File: src/rtl/trace_pkg.sv
// trace_pkg: shared types for the trace transmitter.
//   evt_type_e  - record type code carried in byte0 of every frame
//   trace_rec_t - one captured event {etype, index, data}, 43 bits
//   tx_state_e  - serialiser states
//   frame_byte  - selects byte n (0..5) of a record's wire frame
package trace_pkg;

    typedef enum logic [1:0] {
        EVT_NONE = 2'b00,
        EVT_REG  = 2'b01,
        EVT_MEMW = 2'b10,
        EVT_MEMR = 2'b11
    } evt_type_e;

    typedef struct packed {
        evt_type_e   etype;
        logic [8:0]  index;
        logic [31:0] data;
    } trace_rec_t;

    localparam int FRAME_BYTES = 6;

    typedef enum logic [0:0] {
        IDLE = 1'b0,
        SEND = 1'b1
    } tx_state_e;

    function automatic logic [7:0] frame_byte(input trace_rec_t rec, input logic [2:0] idx);
        case (idx)
            3'd0:    return {rec.etype, 5'b0, rec.index[8]};
            3'd1:    return rec.index[7:0];
            3'd2:    return rec.data[31:24];
            3'd3:    return rec.data[23:16];
            3'd4:    return rec.data[15:8];
            3'd5:    return rec.data[7:0];
            default: return 8'h00;
        endcase
    endfunction

endpackage

File: src/rtl/trace_tx_if.sv
// trace_tx_if: valid/ready byte stream from the trace transmitter.
//   tx_valid - byte on tx_data is valid (source)
//   tx_ready - sink accepts the byte this cycle (sink)
//   tx_data  - frame byte (source)
interface trace_tx_if;
    logic       tx_valid;
    logic       tx_ready;
    logic [7:0] tx_data;

    modport master (output tx_valid, output tx_data, input tx_ready);
    modport slave  (input tx_valid, input tx_data, output tx_ready);
endinterface

File: src/rtl/trace_fifo.sv
// trace_fifo: record FIFO with up to two pushes and one pop per cycle.
//   clk, rst       - clock, async active-low reset (empties the FIFO)
//   push_cnt       - number of records written this cycle (0..2)
//   rec_a, rec_b   - first and second record; rec_a lands first
//   pop            - advance the read pointer
//   head           - record at the read pointer
//   empty, full    - occupancy flags
//   free           - free slots, from registered pointers only
module trace_fifo
    import trace_pkg::*;
#(
    parameter int DEPTH = 8
) (
    input  logic                     clk,
    input  logic                     rst,
    input  logic [1:0]               push_cnt,
    input  trace_rec_t               rec_a,
    input  trace_rec_t               rec_b,
    input  logic                     pop,
    output trace_rec_t               head,
    output logic                     empty,
    output logic                     full,
    output logic [$clog2(DEPTH):0]   free
);
    localparam int AW = $clog2(DEPTH);

    trace_rec_t  mem [DEPTH];
    logic [AW:0] wptr;
    logic [AW:0] rptr;
    logic [AW:0] wptr_b;
    logic [AW:0] used;

    // Pointers carry one extra wrap bit so full and empty are distinguishable.
    assign wptr_b = wptr + (AW+1)'(1);
    assign used   = wptr - rptr;
    assign empty  = (wptr == rptr);
    assign full   = (wptr[AW] != rptr[AW]) && (wptr[AW-1:0] == rptr[AW-1:0]);
    assign free   = (AW+1)'(DEPTH) - used;
    assign head   = mem[rptr[AW-1:0]];

    always_ff @(posedge clk or negedge rst) begin
        if (!rst) begin
            wptr <= '0;
            rptr <= '0;
        end else begin
            wptr <= wptr + (AW+1)'(push_cnt);
            if (pop) rptr <= rptr + (AW+1)'(1);
        end
    end

    always_ff @(posedge clk) begin
        if (push_cnt != 2'd0) mem[wptr[AW-1:0]]   <= rec_a;
        if (push_cnt == 2'd2) mem[wptr_b[AW-1:0]] <= rec_b;
    end

endmodule

File: src/rtl/trace_tx.sv
// trace_tx: captures register-writeback and data-memory tap events,
// queues them as records and serialises each as a 6-byte frame.
//   clk, rst            - clock, async active-low reset
//   trace_en            - capture enable
//   RegWriteSignal, RegNum, RegData           - register writeback tap
//   WriteEnable, ReadEnable, Address, WRData, RDData - memory tap
//   tx                  - byte stream (master side)
//   overflow            - sticky, set on any dropped event
//   drop_count          - saturating dropped-event count
//
// Serialiser states:
//   state | meaning
//   IDLE  | no frame loaded, tx_valid low
//   SEND  | frame register loaded, presenting byte byte_idx
module trace_tx
    import trace_pkg::*;
#(
    parameter int DEPTH  = 8,
    parameter int DROP_W = 16
) (
    input  logic              clk,
    input  logic              rst,
    input  logic              trace_en,
    input  logic              RegWriteSignal,
    input  logic [4:0]        RegNum,
    input  logic [31:0]       RegData,
    input  logic              WriteEnable,
    input  logic              ReadEnable,
    input  logic [8:0]        Address,
    input  logic [31:0]       WRData,
    input  logic [31:0]       RDData,
    trace_tx_if.master        tx,
    output logic              overflow,
    output logic [DROP_W-1:0] drop_count
);
    localparam int AW = $clog2(DEPTH);
    localparam logic [DROP_W-1:0] DROP_MAX = '1;

    logic        reg_evt, memw_evt, memr_evt, mem_evt;
    logic [1:0]  n_evt, n_push, n_drop;
    trace_rec_t  reg_rec, mem_rec, rec_a;
    trace_rec_t  head, frame;
    logic        empty, full, pop;
    logic [AW:0] free;
    tx_state_e   state;
    logic [2:0]  byte_idx;
    logic        accept, last_byte;

    assign reg_evt  = trace_en && RegWriteSignal;
    assign memw_evt = trace_en && WriteEnable && !ReadEnable;
    assign memr_evt = trace_en && ReadEnable && !WriteEnable;
    assign mem_evt  = memw_evt || memr_evt;
    assign n_evt    = {1'b0, reg_evt} + {1'b0, mem_evt};

    assign reg_rec = '{etype: EVT_REG, index: {4'b0, RegNum}, data: RegData};
    assign mem_rec = '{etype: memw_evt ? EVT_MEMW : EVT_MEMR,
                       index: Address,
                       data:  memw_evt ? WRData : RDData};
    // REG goes first when both fire, so it is the one kept when only one slot is free.
    assign rec_a = reg_evt ? reg_rec : mem_rec;

    always_comb begin
        n_push = 2'd0;
        if (free >= (AW+1)'(n_evt)) n_push = n_evt;
        else if (!full)             n_push = 2'd1;
    end
    assign n_drop = n_evt - n_push;

    trace_fifo #(.DEPTH(DEPTH)) u_fifo (
        .clk      (clk),
        .rst      (rst),
        .push_cnt (n_push),
        .rec_a    (rec_a),
        .rec_b    (mem_rec),
        .pop      (pop),
        .head     (head),
        .empty    (empty),
        .full     (full),
        .free     (free)
    );

    always_ff @(posedge clk or negedge rst) begin
        if (!rst) begin
            overflow   <= 1'b0;
            drop_count <= '0;
        end else if (n_drop != 2'd0) begin
            overflow <= 1'b1;
            if (drop_count > DROP_MAX - DROP_W'(n_drop)) drop_count <= DROP_MAX;
            else                                         drop_count <= drop_count + DROP_W'(n_drop);
        end
    end

    assign accept    = tx.tx_valid && tx.tx_ready;
    assign last_byte = accept && (byte_idx == 3'(FRAME_BYTES - 1));
    // Reload straight from the head after the last byte so frames run back to back.
    assign pop       = !empty && ((state == IDLE) || last_byte);

    always_ff @(posedge clk or negedge rst) begin
        if (!rst) begin
            state    <= IDLE;
            byte_idx <= '0;
            frame    <= '0;
        end else begin
            case (state)
                IDLE: begin
                    if (!empty) begin
                        frame    <= head;
                        byte_idx <= '0;
                        state    <= SEND;
                    end
                end
                SEND: begin
                    if (accept) begin
                        if (last_byte) begin
                            byte_idx <= '0;
                            if (!empty) frame <= head;
                            else        state <= IDLE;
                        end else begin
                            byte_idx <= byte_idx + 3'd1;
                        end
                    end
                end
                default: state <= IDLE;
            endcase
        end
    end

    assign tx.tx_valid = (state == SEND);
    assign tx.tx_data  = frame_byte(frame, byte_idx);

endmodule
File: src/flat_wrapper.sv
// flat-port wrapper written by rule: the top's interface ports become plain ports
module trace_tx_flat import trace_pkg::*;
#(
    parameter int DEPTH  = 8,
    parameter int DROP_W = 16
)
  (clk, rst, trace_en, RegWriteSignal, RegNum, RegData, WriteEnable, ReadEnable, Address, WRData, RDData, overflow, drop_count, tx_tx_valid, tx_tx_data, tx_tx_ready);
  trace_tx_if tx_i ();
  input  logic clk;
  input  logic rst;
  input  logic trace_en;
  input  logic RegWriteSignal;
  input  logic [4:0] RegNum;
  input  logic [31:0] RegData;
  input  logic WriteEnable;
  input  logic ReadEnable;
  input  logic [8:0] Address;
  input  logic [31:0] WRData;
  input  logic [31:0] RDData;
  output logic overflow;
  output logic [DROP_W-1:0] drop_count;
  output wire logic [$bits(tx_i.tx_valid)-1:0] tx_tx_valid;
  output wire logic [$bits(tx_i.tx_data)-1:0] tx_tx_data;
  input wire logic [$bits(tx_i.tx_ready)-1:0] tx_tx_ready;
  assign tx_tx_valid = tx_i.tx_valid;
  assign tx_tx_data = tx_i.tx_data;
  assign tx_i.tx_ready = tx_tx_ready;
  trace_tx #(.DEPTH(DEPTH), .DROP_W(DROP_W)) u_core (.clk(clk), .rst(rst), .trace_en(trace_en), .RegWriteSignal(RegWriteSignal), .RegNum(RegNum), .RegData(RegData), .WriteEnable(WriteEnable), .ReadEnable(ReadEnable), .Address(Address), .WRData(WRData), .RDData(RDData), .tx(tx_i), .overflow(overflow), .drop_count(drop_count));
endmodule
File: config.mk
export PLATFORM = ihp-sg13g2
export DESIGN_NAME = trace_tx_flat
export DESIGN_NICKNAME = d
export VERILOG_FILES = /design/src/rtl/trace_pkg.sv /design/src/rtl/trace_tx_if.sv /design/src/rtl/trace_fifo.sv /design/src/rtl/trace_tx.sv /design/src/flat_wrapper.sv
export SDC_FILE = /design/constraint.sdc
export NUM_CORES = 1
export LEC_CHECK = 0
export BUFFER_PORTS_ARGS = -buffer_cell sg13g2_buf_1
export CORE_MARGIN = 20
export CORE_UTILIZATION = 50
export CTS_BUF_LIST = sg13g2_buf_8 sg13g2_buf_16
export DETAILED_ROUTE_END_ITERATION = 6
export PLACE_DENSITY = 0.73
export RECOVER_POWER = 100
export SYNTH_ARGS = -nofsm -noshare
export SYNTH_HDL_FRONTEND = slang
export SYNTH_HIERARCHICAL = 1
export SYNTH_SLANG_ARGS = --single-unit
File: constraint.sdc
create_clock -name clk -period 3 [get_ports clk]
set_input_delay 0.6 -clock clk [delete_from_list [all_inputs] [get_ports clk]]
set_output_delay 0.6 -clock clk [all_outputs]
set_load 0.005 [all_outputs]
==> results of run 1 <==
how the worst max path moves through the flow:
| stage | end | slack [ps] | depth (start not counted) |
|---|---|---|---|
| global placement | u_core/u_fifo/mem[6][9] | 270 | 14 |
| global route | u_core/u_fifo/mem[1][40] | 10 | 13 |
| CTS | u_core/u_fifo/mem[6][7] | 170 | 14 |
| finish | u_core/u_fifo/mem[6][19] | 210 | 14 |
| floorplan | u_core/u_fifo/mem[0][10] | 760 | 19 |
| detailed placement | u_core/u_fifo/mem[6][1] | 180 | 14 |
power by group through the flow:
stage | sequential (mW) | combinational, mW | clock, mW
CTS | 12.2 | 6.78 | 4.83
floorplan | 11.7 | 5.64 | 0
detailed placement | 12.2 | 6.72 | 0
global placement | 12.1 | 6.63 | 0
global route | 12.4 | 7.24 | 5.04
finish | 12.2 | 6.76 | 4.83
timing repair:
item                                    in CTS  in global routing
endpoints found under the setup margin       0                 38
setup buffers                                0                  0
resized for setup                            0                  3
critical path: cells and delay by family, from the launching register on:
kind / cells / cell delay, ps
and+or+nand+nor: 6 / 1090
AOI/OAI and AO/OA: 4 / 490
buffers and inverters: 2 / 460
DFF: 1 / 330
muxes: 2 / 310
through the flow:
step | instances | worst slack, ps
after floorplan | 2238 | 757
after global placement | 2394 | 272
after detailed placement | 2394 | 185
after CTS | 2459 | 166
after global routing | 2459 | 13.0
final | 2459 | 208
cell type report:
cell class / instances / area [sq um] / share of cell area
flip-flops and latches: 416 / 20400 / 0.411
multi-input cells: 1180 / 20300 / 0.410
repair buffers: 396 / 3110 / 0.0628
clock buffers: 65 / 2950 / 0.0595
tie cells: 345 / 2500 / 0.0505
inverters: 57 / 310 / 0.00626
flip-flops by register name (all words and copies together), names as in the netlist:
| signal | cells |
|---|---|
| u_core/u_fifo/mem | 344 |
| u_core/frame | 43 |
| u_core/drop_count | 16 |
| u_core/u_fifo/rptr | 4 |
| u_core/u_fifo/wptr | 4 |
| u_core/byte_idx | 3 |
| u_core/overflow | 1 |
| u_core/tx.tx_valid | 1 |
cell families after synthesis:
| group | after synthesis | synth area share |
|---|---|---|
| flops | 416 | 0.464 |
| buf+inv | 297 | 0.0727 |
| simple gates | 163 | 0.0347 |
| compound gates | 157 | 0.0367 |
| mux | 829 | 0.381 |
| other cells | 2 | 0.000330 |
| xor+xnor | 31 | 0.0102 |
Yosys cell counts:
library cell	number
sg13g2_buf_16	7
sg13g2_nor2_2	1
sg13g2_mux2_1	743
sg13g2_or4_1	1
sg13g2_a22oi_1	67
sg13g2_tiehi	2
sg13g2_nor4_2	3
sg13g2_a21oi_1	16
sg13g2_o21ai_1	60
sg13g2_nand2b_1	12
sg13g2_mux4_1	86
sg13g2_dfrbpq_1	416
sg13g2_and3_1	10
sg13g2_buf_1	117
sg13g2_nand2_1	51
sg13g2_inv_1	57
sg13g2_a21oi_2	1
sg13g2_nor4_1	1
sg13g2_nor3_1	4
sg13g2_or3_1	1
sg13g2_nand3b_1	8
sg13g2_buf_8	34
sg13g2_nor2b_2	1
sg13g2_nor3_2	4
sg13g2_nor2_1	19
sg13g2_xor2_1	13
sg13g2_and2_1	9
sg13g2_nand2_2	1
sg13g2_a221oi_1	9
sg13g2_nand4_1	7
sg13g2_buf_2	51
sg13g2_nor2b_1	11
sg13g2_nand2b_2	1
sg13g2_xnor2_1	18
sg13g2_or2_2	1
sg13g2_buf_4	31
sg13g2_or2_1	4
sg13g2_nand3_1	13
sg13g2_a21o_1	4
per-layer routing:
metal	GRT usage	up-vias
Metal1	-	8046
Metal2	0.248	7455
Metal3	0.162	319
Metal4	0.00346	2
Metal5	0	-
==> metrics.txt, run 1 <==
# TYPE chip_impl_metric gauge
chip_impl_metric{name="p_per_cell_area",unit="nW/um^2"} 479
chip_impl_metric{name="cap_violations",unit=""} 0
chip_impl_metric{name="fp.dieH",unit="microns"} 336
chip_impl_info{name="highest-signal-layer",value="Metal5"} 1
chip_impl_info{name="critPathLaunch",value="u_core/u_fifo/rptr[1]"} 1
chip_impl_metric{name="avgRoutedWirePerCell",unit="microns"} 36.3
chip_impl_metric{name="global_route.usage.total",unit=""} 0.101
chip_impl_metric{name="syn_inst",unit=""} 1895
chip_impl_info{name="most_common_library_cell_in_the_layout_ignoring_fill_and_taps",value="sg13g2_mux2_1"} 1
chip_impl_info{name="whs_endpoint",value="u_core/u_fifo/mem[7][39]"} 1
chip_impl_metric{name="crit_path_max_fanout",unit=""} 8
chip_impl_info{name="grt_setup_unrepaired",value="false"} 1
chip_impl_metric{name="avgSynthCellArea",unit="sq um"} 23.2
chip_impl_info{name="most-common-layout-cells",value="743 x sg13g2_mux2_1, 416 x sg13g2_dfrbpq_1, 346 x sg13g2_buf_1, 345 x sg13g2_tiehi, 86 x sg13g2_mux4_1"} 1
chip_impl_metric{name="via_per_inst",unit=""} 6.43
chip_impl_info{name="crit_chain",value="nand2b_1 > a21o_1 > o21ai_1 > a221oi_1 > nor3_2 > nand2b_1 > a22oi_1 > nor2_1 > nand3b_1 > nor2_2 > buf_1 > buf_4 > mux2_1 > mux2_1"} 1
chip_impl_metric{name="seq_power_share",unit=""} 0.512
chip_impl_info{name="synthDominantAreaCellType",value="sg13g2_dfrbpq_1"} 1
chip_impl_metric{name="ys_ff_latch",unit=""} 416
chip_impl_metric{name="timing.final.setup_violations",unit=""} 0
chip_impl_metric{name="metal4WireLength",unit="microns"} 2340
chip_impl_info{name="timing.setup.critical_path_class",value="flip-flop to flip-flop"} 1
chip_impl_metric{name="clk-insertion-delay-late",unit="ps"} 290
chip_impl_metric{name="yosys.cell_types.count",unit=""} 39
chip_impl_metric{name="timing.fmax",unit="MHz"} 358
chip_impl_metric{name="fin_setup_tns",unit="ps"} 0
chip_impl_info{name="cts.root.buffer_cell",value="sg13g2_buf_16"} 1
chip_impl_metric{name="drtPass1Iterations",unit=""} 4
chip_impl_metric{name="drc_errors",unit=""} 0
chip_impl_metric{name="slew-limit-headroom",unit=""} 0.797
chip_impl_metric{name="antenna_cells",unit=""} 0
chip_impl_metric{name="final.setup_skew",unit="ps"} 6.36
chip_impl_metric{name="switching_fraction_of_total_power",unit=""} 0.230
chip_impl_metric{name="detailed_place.area",unit="sq um"} 46700
chip_impl_metric{name="nets",unit=""} 2574
chip_impl_info{name="synth_area_leaders",value="sg13g2_dfrbpq_1 46%, sg13g2_mux2_1 31%, sg13g2_mux4_1 7.5%"} 1
chip_impl_info{name="r2r_end",value="u_core/u_fifo/mem[6][19]"} 1
chip_impl_metric{name="gp_congestion",unit=""} 0.515
chip_impl_metric{name="cts.htree.levels",unit=""} 3
chip_impl_info{name="hold_path.startpoint",value="u_core/u_fifo/mem[7][39]"} 1
chip_impl_metric{name="finalInstanceArea",unit="sq um"} 49600
chip_impl_metric{name="fin_crit_sh",unit=""} 0.931
chip_impl_metric{name="worst_setup_hold_path_clk_slew",unit="ps"} 30
chip_impl_metric{name="grt_max_degree",unit=""} 9
chip_impl_metric{name="floorplan.core_area",unit="sq um"} 86200
chip_impl_metric{name="fanout_violations",unit=""} 0
chip_impl_metric{name="first_global_vias",unit=""} 16966
chip_impl_metric{name="initialDrtViolationCount",unit=""} 801
chip_impl_metric{name="floorplan.die_area",unit="sq um"} 113000
chip_impl_metric{name="cell_internal_pwr",unit="mW"} 18.3
chip_impl_metric{name="yosysSeqAreaShare",unit=""} 0.464
chip_impl_metric{name="number_of_antenna_violations_at_the_first_check_in_global_routing",unit=""} 0
chip_impl_info{name="worst_setup_path_start_kind",value="flip-flop"} 1
chip_impl_metric{name="cts.sink_count",unit=""} 416
chip_impl_metric{name="netlist.area_leader.share",unit=""} 0.464
chip_impl_metric{name="route.vias.total",unit=""} 15822
chip_impl_metric{name="wire_length_of_the_first_global_routing_pass",unit="microns"} 132000
chip_impl_metric{name="rows",unit=""} 77
chip_impl_metric{name="combPwrFrac",unit=""} 0.285
chip_impl_metric{name="worstPathArrival",unit="ps"} 2960
chip_impl_metric{name="detailedPlacementHpwl",unit="microns"} 67400
chip_impl_metric{name="netlist_area",unit="sq um"} 43900
chip_impl_metric{name="start_util",unit=""} 0.510
chip_impl_metric{name="cts.path.max_buffers",unit=""} 3
chip_impl_metric{name="route.layer.metal2.wl",unit="microns"} 47600
chip_impl_metric{name="holdWs",unit="ps"} 285
chip_impl_metric{name="final_util",unit=""} 0.575
chip_impl_info{name="cts_tree",value="built"} 1
chip_impl_metric{name="synth_warnings",unit=""} 5
chip_impl_metric{name="grt_overflow",unit=""} 0
chip_impl_metric{name="rr_worst_depth",unit=""} 14
chip_impl_metric{name="min_path_cells",unit=""} 2
chip_impl_metric{name="design.portCount",unit=""} 143
chip_impl_info{name="critical-path-slowest-cell",value="sg13g2_dfrbpq_1"} 1
chip_impl_metric{name="finalMaxSlewViolations",unit=""} 0
chip_impl_metric{name="synth_to_layout_area_growth",unit="%"} 12.9
chip_impl_metric{name="route.final.wire_length",unit="microns"} 89200
chip_impl_metric{name="die_w",unit="microns"} 336
chip_impl_metric{name="ir_worst_vdd",unit="V"} 0.00764
chip_impl_metric{name="worst-r2r-setup-slack",unit="ps"} 210
chip_impl_info{name="setup.worst_path.end_class",value="flip-flop"} 1
chip_impl_metric{name="route.metal3.wl",unit="microns"} 39300
chip_impl_metric{name="route.antenna.remaining_nets",unit=""} 0
chip_impl_metric{name="tightestPinTransition",unit="ps"} 509
chip_impl_info{name="run_status",value="completed"} 1
chip_impl_metric{name="final_hold_viol_count",unit=""} 0
chip_impl_info{name="hp-class",value="flip-flop to flip-flop"} 1
chip_impl_metric{name="fillerInstances",unit=""} 4273
chip_impl_metric{name="minimum_clock_period_after_layout",unit="ps"} 2790
chip_impl_metric{name="max_stage_delay",unit="ps"} 330
chip_impl_metric{name="numCtsBuffers",unit=""} 61
chip_impl_metric{name="cts_hold_buffers",unit=""} 0
chip_impl_metric{name="power.leakage",unit="nW"} 2640
chip_impl_metric{name="clock_power_share",unit=""} 0.203
chip_impl_metric{name="number_of_port_buffers",unit=""} 142
chip_impl_info{name="regToRegStartpoint",value="u_core/u_fifo/rptr[1]"} 1
chip_impl_metric{name="timing.critical_path.required",unit="ps"} 3170
chip_impl_metric{name="report.power.total",unit="mW"} 23.7
chip_impl_metric{name="tapcell_cnt",unit=""} 0
chip_impl_metric{name="power.net_switching",unit="mW"} 5.47
chip_impl_metric{name="layout-drive-gt1-share",unit=""} 0.0508
Note: power is estimated with default switching activity, not from simulation.
==> run 2: changes to the inputs <==
CELL_PAD_IN_SITES_DETAIL_PLACEMENT = 1   (was unset)
CELL_PAD_IN_SITES_GLOBAL_PLACEMENT = 1   (was unset)
CORE_MARGIN = 35   (was 20)
GPL_TIMING_DRIVEN = 0   (was unset)
PLACE_DENSITY = 0.83   (was 0.73)
==> metrics.txt, run 2 (same netlist as run 1, synthesis figures left out) <==
# TYPE chip_impl_metric gauge
chip_impl_metric{name="numCtsBuffers",unit=""} 61
chip_impl_info{name="most-common-layout-cells",value="743 x sg13g2_mux2_1, 416 x sg13g2_dfrbpq_1, 345 x sg13g2_tiehi, 338 x sg13g2_buf_1, 86 x sg13g2_mux4_1"} 1
chip_impl_metric{name="worst_setup_hold_path_clk_slew",unit="ps"} 30
chip_impl_metric{name="p_per_cell_area",unit="nW/um^2"} 476
chip_impl_metric{name="timing.fmax",unit="MHz"} 350
chip_impl_metric{name="design.portCount",unit=""} 143
chip_impl_metric{name="report.power.total",unit="mW"} 24.7
chip_impl_metric{name="detailedPlacementHpwl",unit="microns"} 81300
chip_impl_metric{name="slew-limit-headroom",unit=""} 0.777
chip_impl_info{name="cts_tree",value="built"} 1
chip_impl_metric{name="fp.dieH",unit="microns"} 366
chip_impl_metric{name="via_per_inst",unit=""} 6.54
chip_impl_metric{name="route.final.wire_length",unit="microns"} 107000
chip_impl_metric{name="die_w",unit="microns"} 366
chip_impl_metric{name="route.antenna.remaining_nets",unit=""} 0
chip_impl_metric{name="avgRoutedWirePerCell",unit="microns"} 41.4
chip_impl_metric{name="synth_to_layout_area_growth",unit="%"} 18.0
chip_impl_metric{name="grt_max_degree",unit=""} 9
chip_impl_metric{name="holdWs",unit="ps"} 280
chip_impl_metric{name="cap_violations",unit=""} 0
chip_impl_metric{name="clk-insertion-delay-late",unit="ps"} 290
chip_impl_metric{name="wire_length_of_the_first_global_routing_pass",unit="microns"} 154000
chip_impl_metric{name="drtPass1Iterations",unit=""} 5
chip_impl_metric{name="route.vias.total",unit=""} 16926
chip_impl_metric{name="final_util",unit=""} 0.601
chip_impl_metric{name="layout-drive-gt1-share",unit=""} 0.101
chip_impl_metric{name="rows",unit=""} 77
chip_impl_metric{name="final.setup_skew",unit="ps"} 8.25
chip_impl_metric{name="crit_path_max_fanout",unit=""} 8
chip_impl_metric{name="worstPathArrival",unit="ps"} 3020
chip_impl_metric{name="number_of_port_buffers",unit=""} 140
chip_impl_metric{name="floorplan.core_area",unit="sq um"} 86200
chip_impl_metric{name="tapcell_cnt",unit=""} 0
chip_impl_metric{name="dp_cells",unit=""} 2511
chip_impl_info{name="worst_setup_path_endpoint",value="u_core/u_fifo/mem[6][6]"} 1
chip_impl_metric{name="ir_worst_vdd",unit="V"} 0.00692
chip_impl_metric{name="initialDrtViolationCount",unit=""} 1056
chip_impl_metric{name="minimum_clock_period_after_layout",unit="ps"} 2860
chip_impl_info{name="critPathLaunch",value="u_core/u_fifo/rptr[0]"} 1
chip_impl_metric{name="nets",unit=""} 2700
chip_impl_metric{name="cts.htree.levels",unit=""} 3
chip_impl_metric{name="rr_worst_depth",unit=""} 20
chip_impl_metric{name="start_util",unit=""} 0.510
chip_impl_metric{name="finish.cell_count_without_fillers",unit=""} 2590
chip_impl_metric{name="final_hold_viol_count",unit=""} 0
chip_impl_info{name="regToRegStartpoint",value="u_core/u_fifo/rptr[0]"} 1
chip_impl_info{name="cts.root.buffer_cell",value="sg13g2_buf_16"} 1
chip_impl_metric{name="cts.sink_count",unit=""} 416
chip_impl_metric{name="cts_hold_buffers",unit=""} 0
chip_impl_metric{name="worst-r2r-setup-slack",unit="ps"} 140
chip_impl_info{name="run_status",value="finished with violations"} 1
chip_impl_info{name="r2r_end",value="u_core/u_fifo/mem[6][6]"} 1
chip_impl_metric{name="first_global_vias",unit=""} 18138
chip_impl_metric{name="gp_congestion",unit=""} 0.508
chip_impl_metric{name="cts.path.max_buffers",unit=""} 3
chip_impl_info{name="failing_checks",value="fanout limit"} 1
chip_impl_metric{name="tightestPinTransition",unit="ps"} 560
chip_impl_info{name="worst_setup_path_start_kind",value="flip-flop"} 1
chip_impl_metric{name="fanout_violations",unit=""} 1
chip_impl_metric{name="grt_overflow",unit=""} 0
chip_impl_metric{name="drc_errors",unit=""} 0
chip_impl_metric{name="min_path_cells",unit=""} 1
chip_impl_metric{name="finalMaxSlewViolations",unit=""} 0
chip_impl_metric{name="timing.critical_path.required",unit="ps"} 3170
chip_impl_info{name="timing.setup.critical_path_class",value="flip-flop to flip-flop"} 1
chip_impl_metric{name="largest_register_ff_count",unit=""} 344
chip_impl_metric{name="timing.final.setup_violations",unit=""} 0
chip_impl_info{name="most_common_library_cell_in_the_layout_ignoring_fill_and_taps",value="sg13g2_mux2_1"} 1
chip_impl_info{name="setup.worst_path.end_class",value="flip-flop"} 1
chip_impl_metric{name="number_of_antenna_violations_at_the_first_check_in_global_routing",unit=""} 1
chip_impl_info{name="hp-class",value="flip-flop to flip-flop"} 1
chip_impl_metric{name="fin_crit_sh",unit=""} 0.953
chip_impl_metric{name="floorplan.die_area",unit="sq um"} 134000
chip_impl_metric{name="global_route.usage.total",unit=""} 0.102
chip_impl_metric{name="power.leakage",unit="nW"} 2310
run 2: cell count changes in the layout (fill, tap and decap cells not counted), moves of 5 or more:
cell,previous run,this run
sg13g2_buf_4,6,63
sg13g2_buf_2,36,72
sg13g2_antennanp,0,5
sg13g2_buf_1,346,338
sg13g2_buf_16,65,72
sg13g2_buf_8,8,42
run 2: worst max-delay path: stages, from the launching register on:
cell	delay [ps]
sg13g2_dfrbpq_1	180
sg13g2_buf_1	120
sg13g2_buf_2	160
sg13g2_buf_2	260
sg13g2_xor2_1	140
sg13g2_nand3b_1	150
sg13g2_nor2_1	100
sg13g2_buf_4	130
sg13g2_inv_1	60
sg13g2_a22oi_1	90
sg13g2_nor2_1	70
sg13g2_buf_8	80
sg13g2_buf_2	110
sg13g2_nand3b_1	120
sg13g2_buf_2	120
sg13g2_nor2_1	100
sg13g2_buf_8	130
sg13g2_buf_8	90
sg13g2_buf_2	170
sg13g2_mux2_1	210
sg13g2_mux2_1	130
run 2: per-stage QoR:
| stage | worst slack [ps] | area [sq um] | TNS, ps |
|---|---|---|---|
| after CTS | -4.88 | 51700 | -12.6 |
| final | 142 | 51800 | 0 |
| after global placement | 307 | 47400 | 0 |
| after detailed placement | -608 | 48400 | -114700 |
| after floorplan | 757 | 46400 | 0 |
| after global routing | -11.0 | 51800 | -36.5 |
run 2: cell type report:
class                      count  area, sq um
inverter                      57          310
clock buffer                  65         2950
tie                          345         2500
multi-input combinational   1180        20300
buffer                       239         2850
sequential                   416        20400
fill                        4988        34400
timing repair buffer         283         2480
antenna                        5         27.2
run 2: report_power, final:
group / switching [mW] / internal (mW)
Sequential: 0.960 / 11.1
Combinational: 3.33 / 4.40
Clock: 1.69 / 3.15
run 2: layer usage:
layer | vias up | routed length (microns) | global-route usage
Metal4 | 6 | 2940 | 0.00132
Metal5 | - | 43 | 0
Metal1 | 8341 | - | -
Metal2 | 8229 | 59100 | 0.262
Metal3 | 350 | 45100 | 0.155
run 2: timing repair:
action	in CTS	in global routing
gates resized for setup	89	47
setup buffers	6	4
setup endpoints to repair	326	272
pin swaps	4	4
run 2: how the worst min path moves through the flow:
stage | startpoint | to | slack, ps
global route | u_core/u_fifo/mem[7][40] | u_core/u_fifo/mem[7][40] | 300
CTS | u_core/u_fifo/mem[7][37] | u_core/u_fifo/mem[7][37] | 290
floorplan | u_core/u_fifo/mem[5][36] | u_core/u_fifo/mem[5][36] | 260
global placement | u_core/u_fifo/mem[5][39] | u_core/u_fifo/mem[5][39] | 270
detailed placement | u_core/u_fifo/mem[5][39] | u_core/u_fifo/mem[5][39] | 280
finish | u_core/overflow | u_core/overflow | 280
==> run 3: changes to the inputs <==
CAP_MARGIN = 10   (was unset)
CTS_CLUSTER_DIAMETER = 40   (was unset)
RECOVER_POWER = 25   (was 100)
==> metrics.txt, run 3 (same netlist as run 1, synthesis figures left out) <==
# TYPE chip_impl_metric gauge
chip_impl_info{name="run_status",value="finished with violations"} 1
chip_impl_info{name="failing_checks",value="fanout limit"} 1
chip_impl_metric{name="tightestPinTransition",unit="ps"} 584
chip_impl_metric{name="layout-drive-gt1-share",unit=""} 0.145
chip_impl_metric{name="synth_to_layout_area_growth",unit="%"} 28.3
chip_impl_info{name="setup.worst_path.end_class",value="flip-flop"} 1
chip_impl_metric{name="cts.htree.levels",unit=""} 4
chip_impl_metric{name="final.setup_skew",unit="ps"} 28.4
chip_impl_metric{name="global_route.usage.total",unit=""} 0.109
chip_impl_metric{name="die_w",unit="microns"} 366
chip_impl_metric{name="p_per_cell_area",unit="nW/um^2"} 530
chip_impl_metric{name="route.metal3.wl",unit="microns"} 46500
chip_impl_metric{name="floorplan.die_area",unit="sq um"} 134000
chip_impl_metric{name="wire_length_of_the_first_global_routing_pass",unit="microns"} 163000
chip_impl_metric{name="grt_max_degree",unit=""} 17
chip_impl_metric{name="fin_setup_tns",unit="ps"} 0
chip_impl_info{name="timing.setup.critical_path_class",value="flip-flop to flip-flop"} 1
chip_impl_metric{name="fin_crit_sh",unit=""} 0.966
chip_impl_metric{name="cts.sink_count",unit=""} 416
chip_impl_metric{name="number_of_antenna_violations_at_the_first_check_in_global_routing",unit=""} 1
chip_impl_metric{name="route.layer.metal2.wl",unit="microns"} 64200
chip_impl_metric{name="final_hold_viol_count",unit=""} 0
chip_impl_metric{name="finalMaxSlewViolations",unit=""} 0
chip_impl_metric{name="fanout_violations",unit=""} 1
chip_impl_metric{name="via_per_inst",unit=""} 6.47
chip_impl_metric{name="antenna_cells",unit=""} 0
chip_impl_metric{name="first_global_vias",unit=""} 18793
chip_impl_metric{name="detailedPlacementHpwl",unit="microns"} 81300
chip_impl_info{name="grt_setup_unrepaired",value="true"} 1
chip_impl_metric{name="number_of_port_buffers",unit=""} 140
chip_impl_metric{name="cap_violations",unit=""} 0
chip_impl_metric{name="fp.dieH",unit="microns"} 366
chip_impl_metric{name="timing.critical_path.required",unit="ps"} 3220
chip_impl_info{name="cts_tree",value="built"} 1
chip_impl_metric{name="max_stage_delay",unit="ps"} 190
chip_impl_info{name="critical-path-top-delay-family",value="buffers and inverters"} 1
chip_impl_metric{name="drtPass1Iterations",unit=""} 5
chip_impl_info{name="worst_setup_path_start_kind",value="flip-flop"} 1
chip_impl_info{name="critical-path-slowest-cell",value="sg13g2_mux2_1"} 1
chip_impl_metric{name="final_util",unit=""} 0.654
chip_impl_metric{name="route.antenna.remaining_nets",unit=""} 0
chip_impl_metric{name="route.final.wire_length",unit="microns"} 115000
chip_impl_metric{name="slew-limit-headroom",unit=""} 0.767
chip_impl_metric{name="design.portCount",unit=""} 143
chip_impl_metric{name="cts_hold_buffers",unit=""} 0
chip_impl_info{name="most-common-layout-cells",value="743 x sg13g2_mux2_1, 416 x sg13g2_dfrbpq_1, 345 x sg13g2_tiehi, 344 x sg13g2_buf_1, 143 x sg13g2_buf_16"} 1
chip_impl_metric{name="metal4WireLength",unit="microns"} 4340
chip_impl_info{name="cpMostUsedCell",value="sg13g2_buf_8"} 1
chip_impl_metric{name="rows",unit=""} 77
chip_impl_metric{name="numCtsBuffers",unit=""} 120
chip_impl_info{name="most_common_library_cell_in_the_layout_ignoring_fill_and_taps",value="sg13g2_mux2_1"} 1
chip_impl_metric{name="timing.fmax",unit="MHz"} 345
chip_impl_metric{name="worst_setup_hold_path_clk_slew",unit="ps"} 20
chip_impl_metric{name="worstPathArrival",unit="ps"} 3110
chip_impl_info{name="cts.root.buffer_cell",value="sg13g2_buf_16"} 1
chip_impl_metric{name="start_util",unit=""} 0.510
chip_impl_metric{name="timing.final.setup_violations",unit=""} 0
chip_impl_metric{name="floorplan.core_area",unit="sq um"} 86200
chip_impl_metric{name="gp_congestion",unit=""} 0.508
chip_impl_metric{name="avgRoutedWirePerCell",unit="microns"} 42.0
chip_impl_metric{name="drc_errors",unit=""} 0
chip_impl_metric{name="critical_path.n_buffers_inverters",unit=""} 9
chip_impl_metric{name="minimum_clock_period_after_layout",unit="ps"} 2900
chip_impl_metric{name="report.power.total",unit="mW"} 29.8
chip_impl_metric{name="grt_overflow",unit=""} 0
chip_impl_metric{name="crit_path_max_fanout",unit=""} 8
chip_impl_metric{name="ir_worst_vdd",unit="V"} 0.00536
chip_impl_metric{name="cts.path.max_buffers",unit=""} 3
chip_impl_metric{name="initialDrtViolationCount",unit=""} 1211
chip_impl_metric{name="clk-insertion-delay-late",unit="ps"} 360
chip_impl_info{name="hp-class",value="flip-flop to flip-flop"} 1
chip_impl_info{name="crit_chain",value="buf_8 > buf_2 > buf_4 > buf_2 > nand2b_1 > a21o_2 > o21ai_1 > a221oi_1 > nor3_2 > nand2b_1 > a22oi_1 > nor2_1 > buf_8 > buf_2 > nand2b_2 > nor4_2 > buf_8 > buf_8 > buf_4 > mux2_1 > mux2_1"} 1
chip_impl_metric{name="power.leakage",unit="nW"} 2120
chip_impl_metric{name="tapcell_cnt",unit=""} 0
chip_impl_metric{name="nets",unit=""} 2773
chip_impl_metric{name="largest_register_ff_count",unit=""} 344
chip_impl_metric{name="route.vias.total",unit=""} 17737
## run 3: cell count changes in the layout (fill, tap and decap cells not counted), sizes merged
cell / delta
buf: +108
inv: +47
antennanp: -5
## run 3: repair_timing
action	CTS	global route
endpoints found under the hold margin	0	0
setup buffers	5	19
endpoints found under the setup margin	330	273
gates resized for setup	76	79
gates cloned	0	0
pin swaps	3	5
## run 3: worst paths after layout
path / slack (ps) / endpoint / cells past startpoint / start
max in group asynchronous: 1710 / u_core/u_fifo/wptr[0] / 4 / rst
min in group asynchronous: 750 / u_core/overflow / 2 / rst
worst min-delay path: 280 / u_core/overflow / 1 / u_core/overflow
worst max register to register: 100 / u_core/u_fifo/mem[1][28] / 21 / u_core/u_fifo/wptr[1]
worst min register to register: 280 / u_core/overflow / 1 / u_core/overflow
worst max-delay path: 100 / u_core/u_fifo/mem[1][28] / 21 / u_core/u_fifo/wptr[1]
## run 3: per-layer routing
layer   track usage  part of all wire
Metal5            0           0.00040
Metal4      0.00464             0.038
Metal3        0.163              0.40
Metal2        0.281              0.56
## run 3: cell type report
type                       instances  area, sq um
buffer                           239         2930
clock buffer                     159         6690
clock inverter                    47          361
fill                            4727        29800
inverter                          57          310
multi-input combinational       1180        20400
sequential                       416        20400
tie                              345         2500
timing repair buffer             297         2810
## run 3: where the power goes
group          switching (mW)  internal [mW]
Sequential               1.01           11.1
Combinational            3.45           4.46
Clock                    2.62           7.17
## run 3: through the flow
stage	hold slack (ps)	instances	area (sq um)	worst slack [ps]
floorplan	260	2238	46400	757
global placement	271	2378	47400	307
detailed placement	276	2511	48400	-608
CTS	285	2722	55700	-3.87
global route	297	2740	56400	-127
finish	280	2740	56400	103
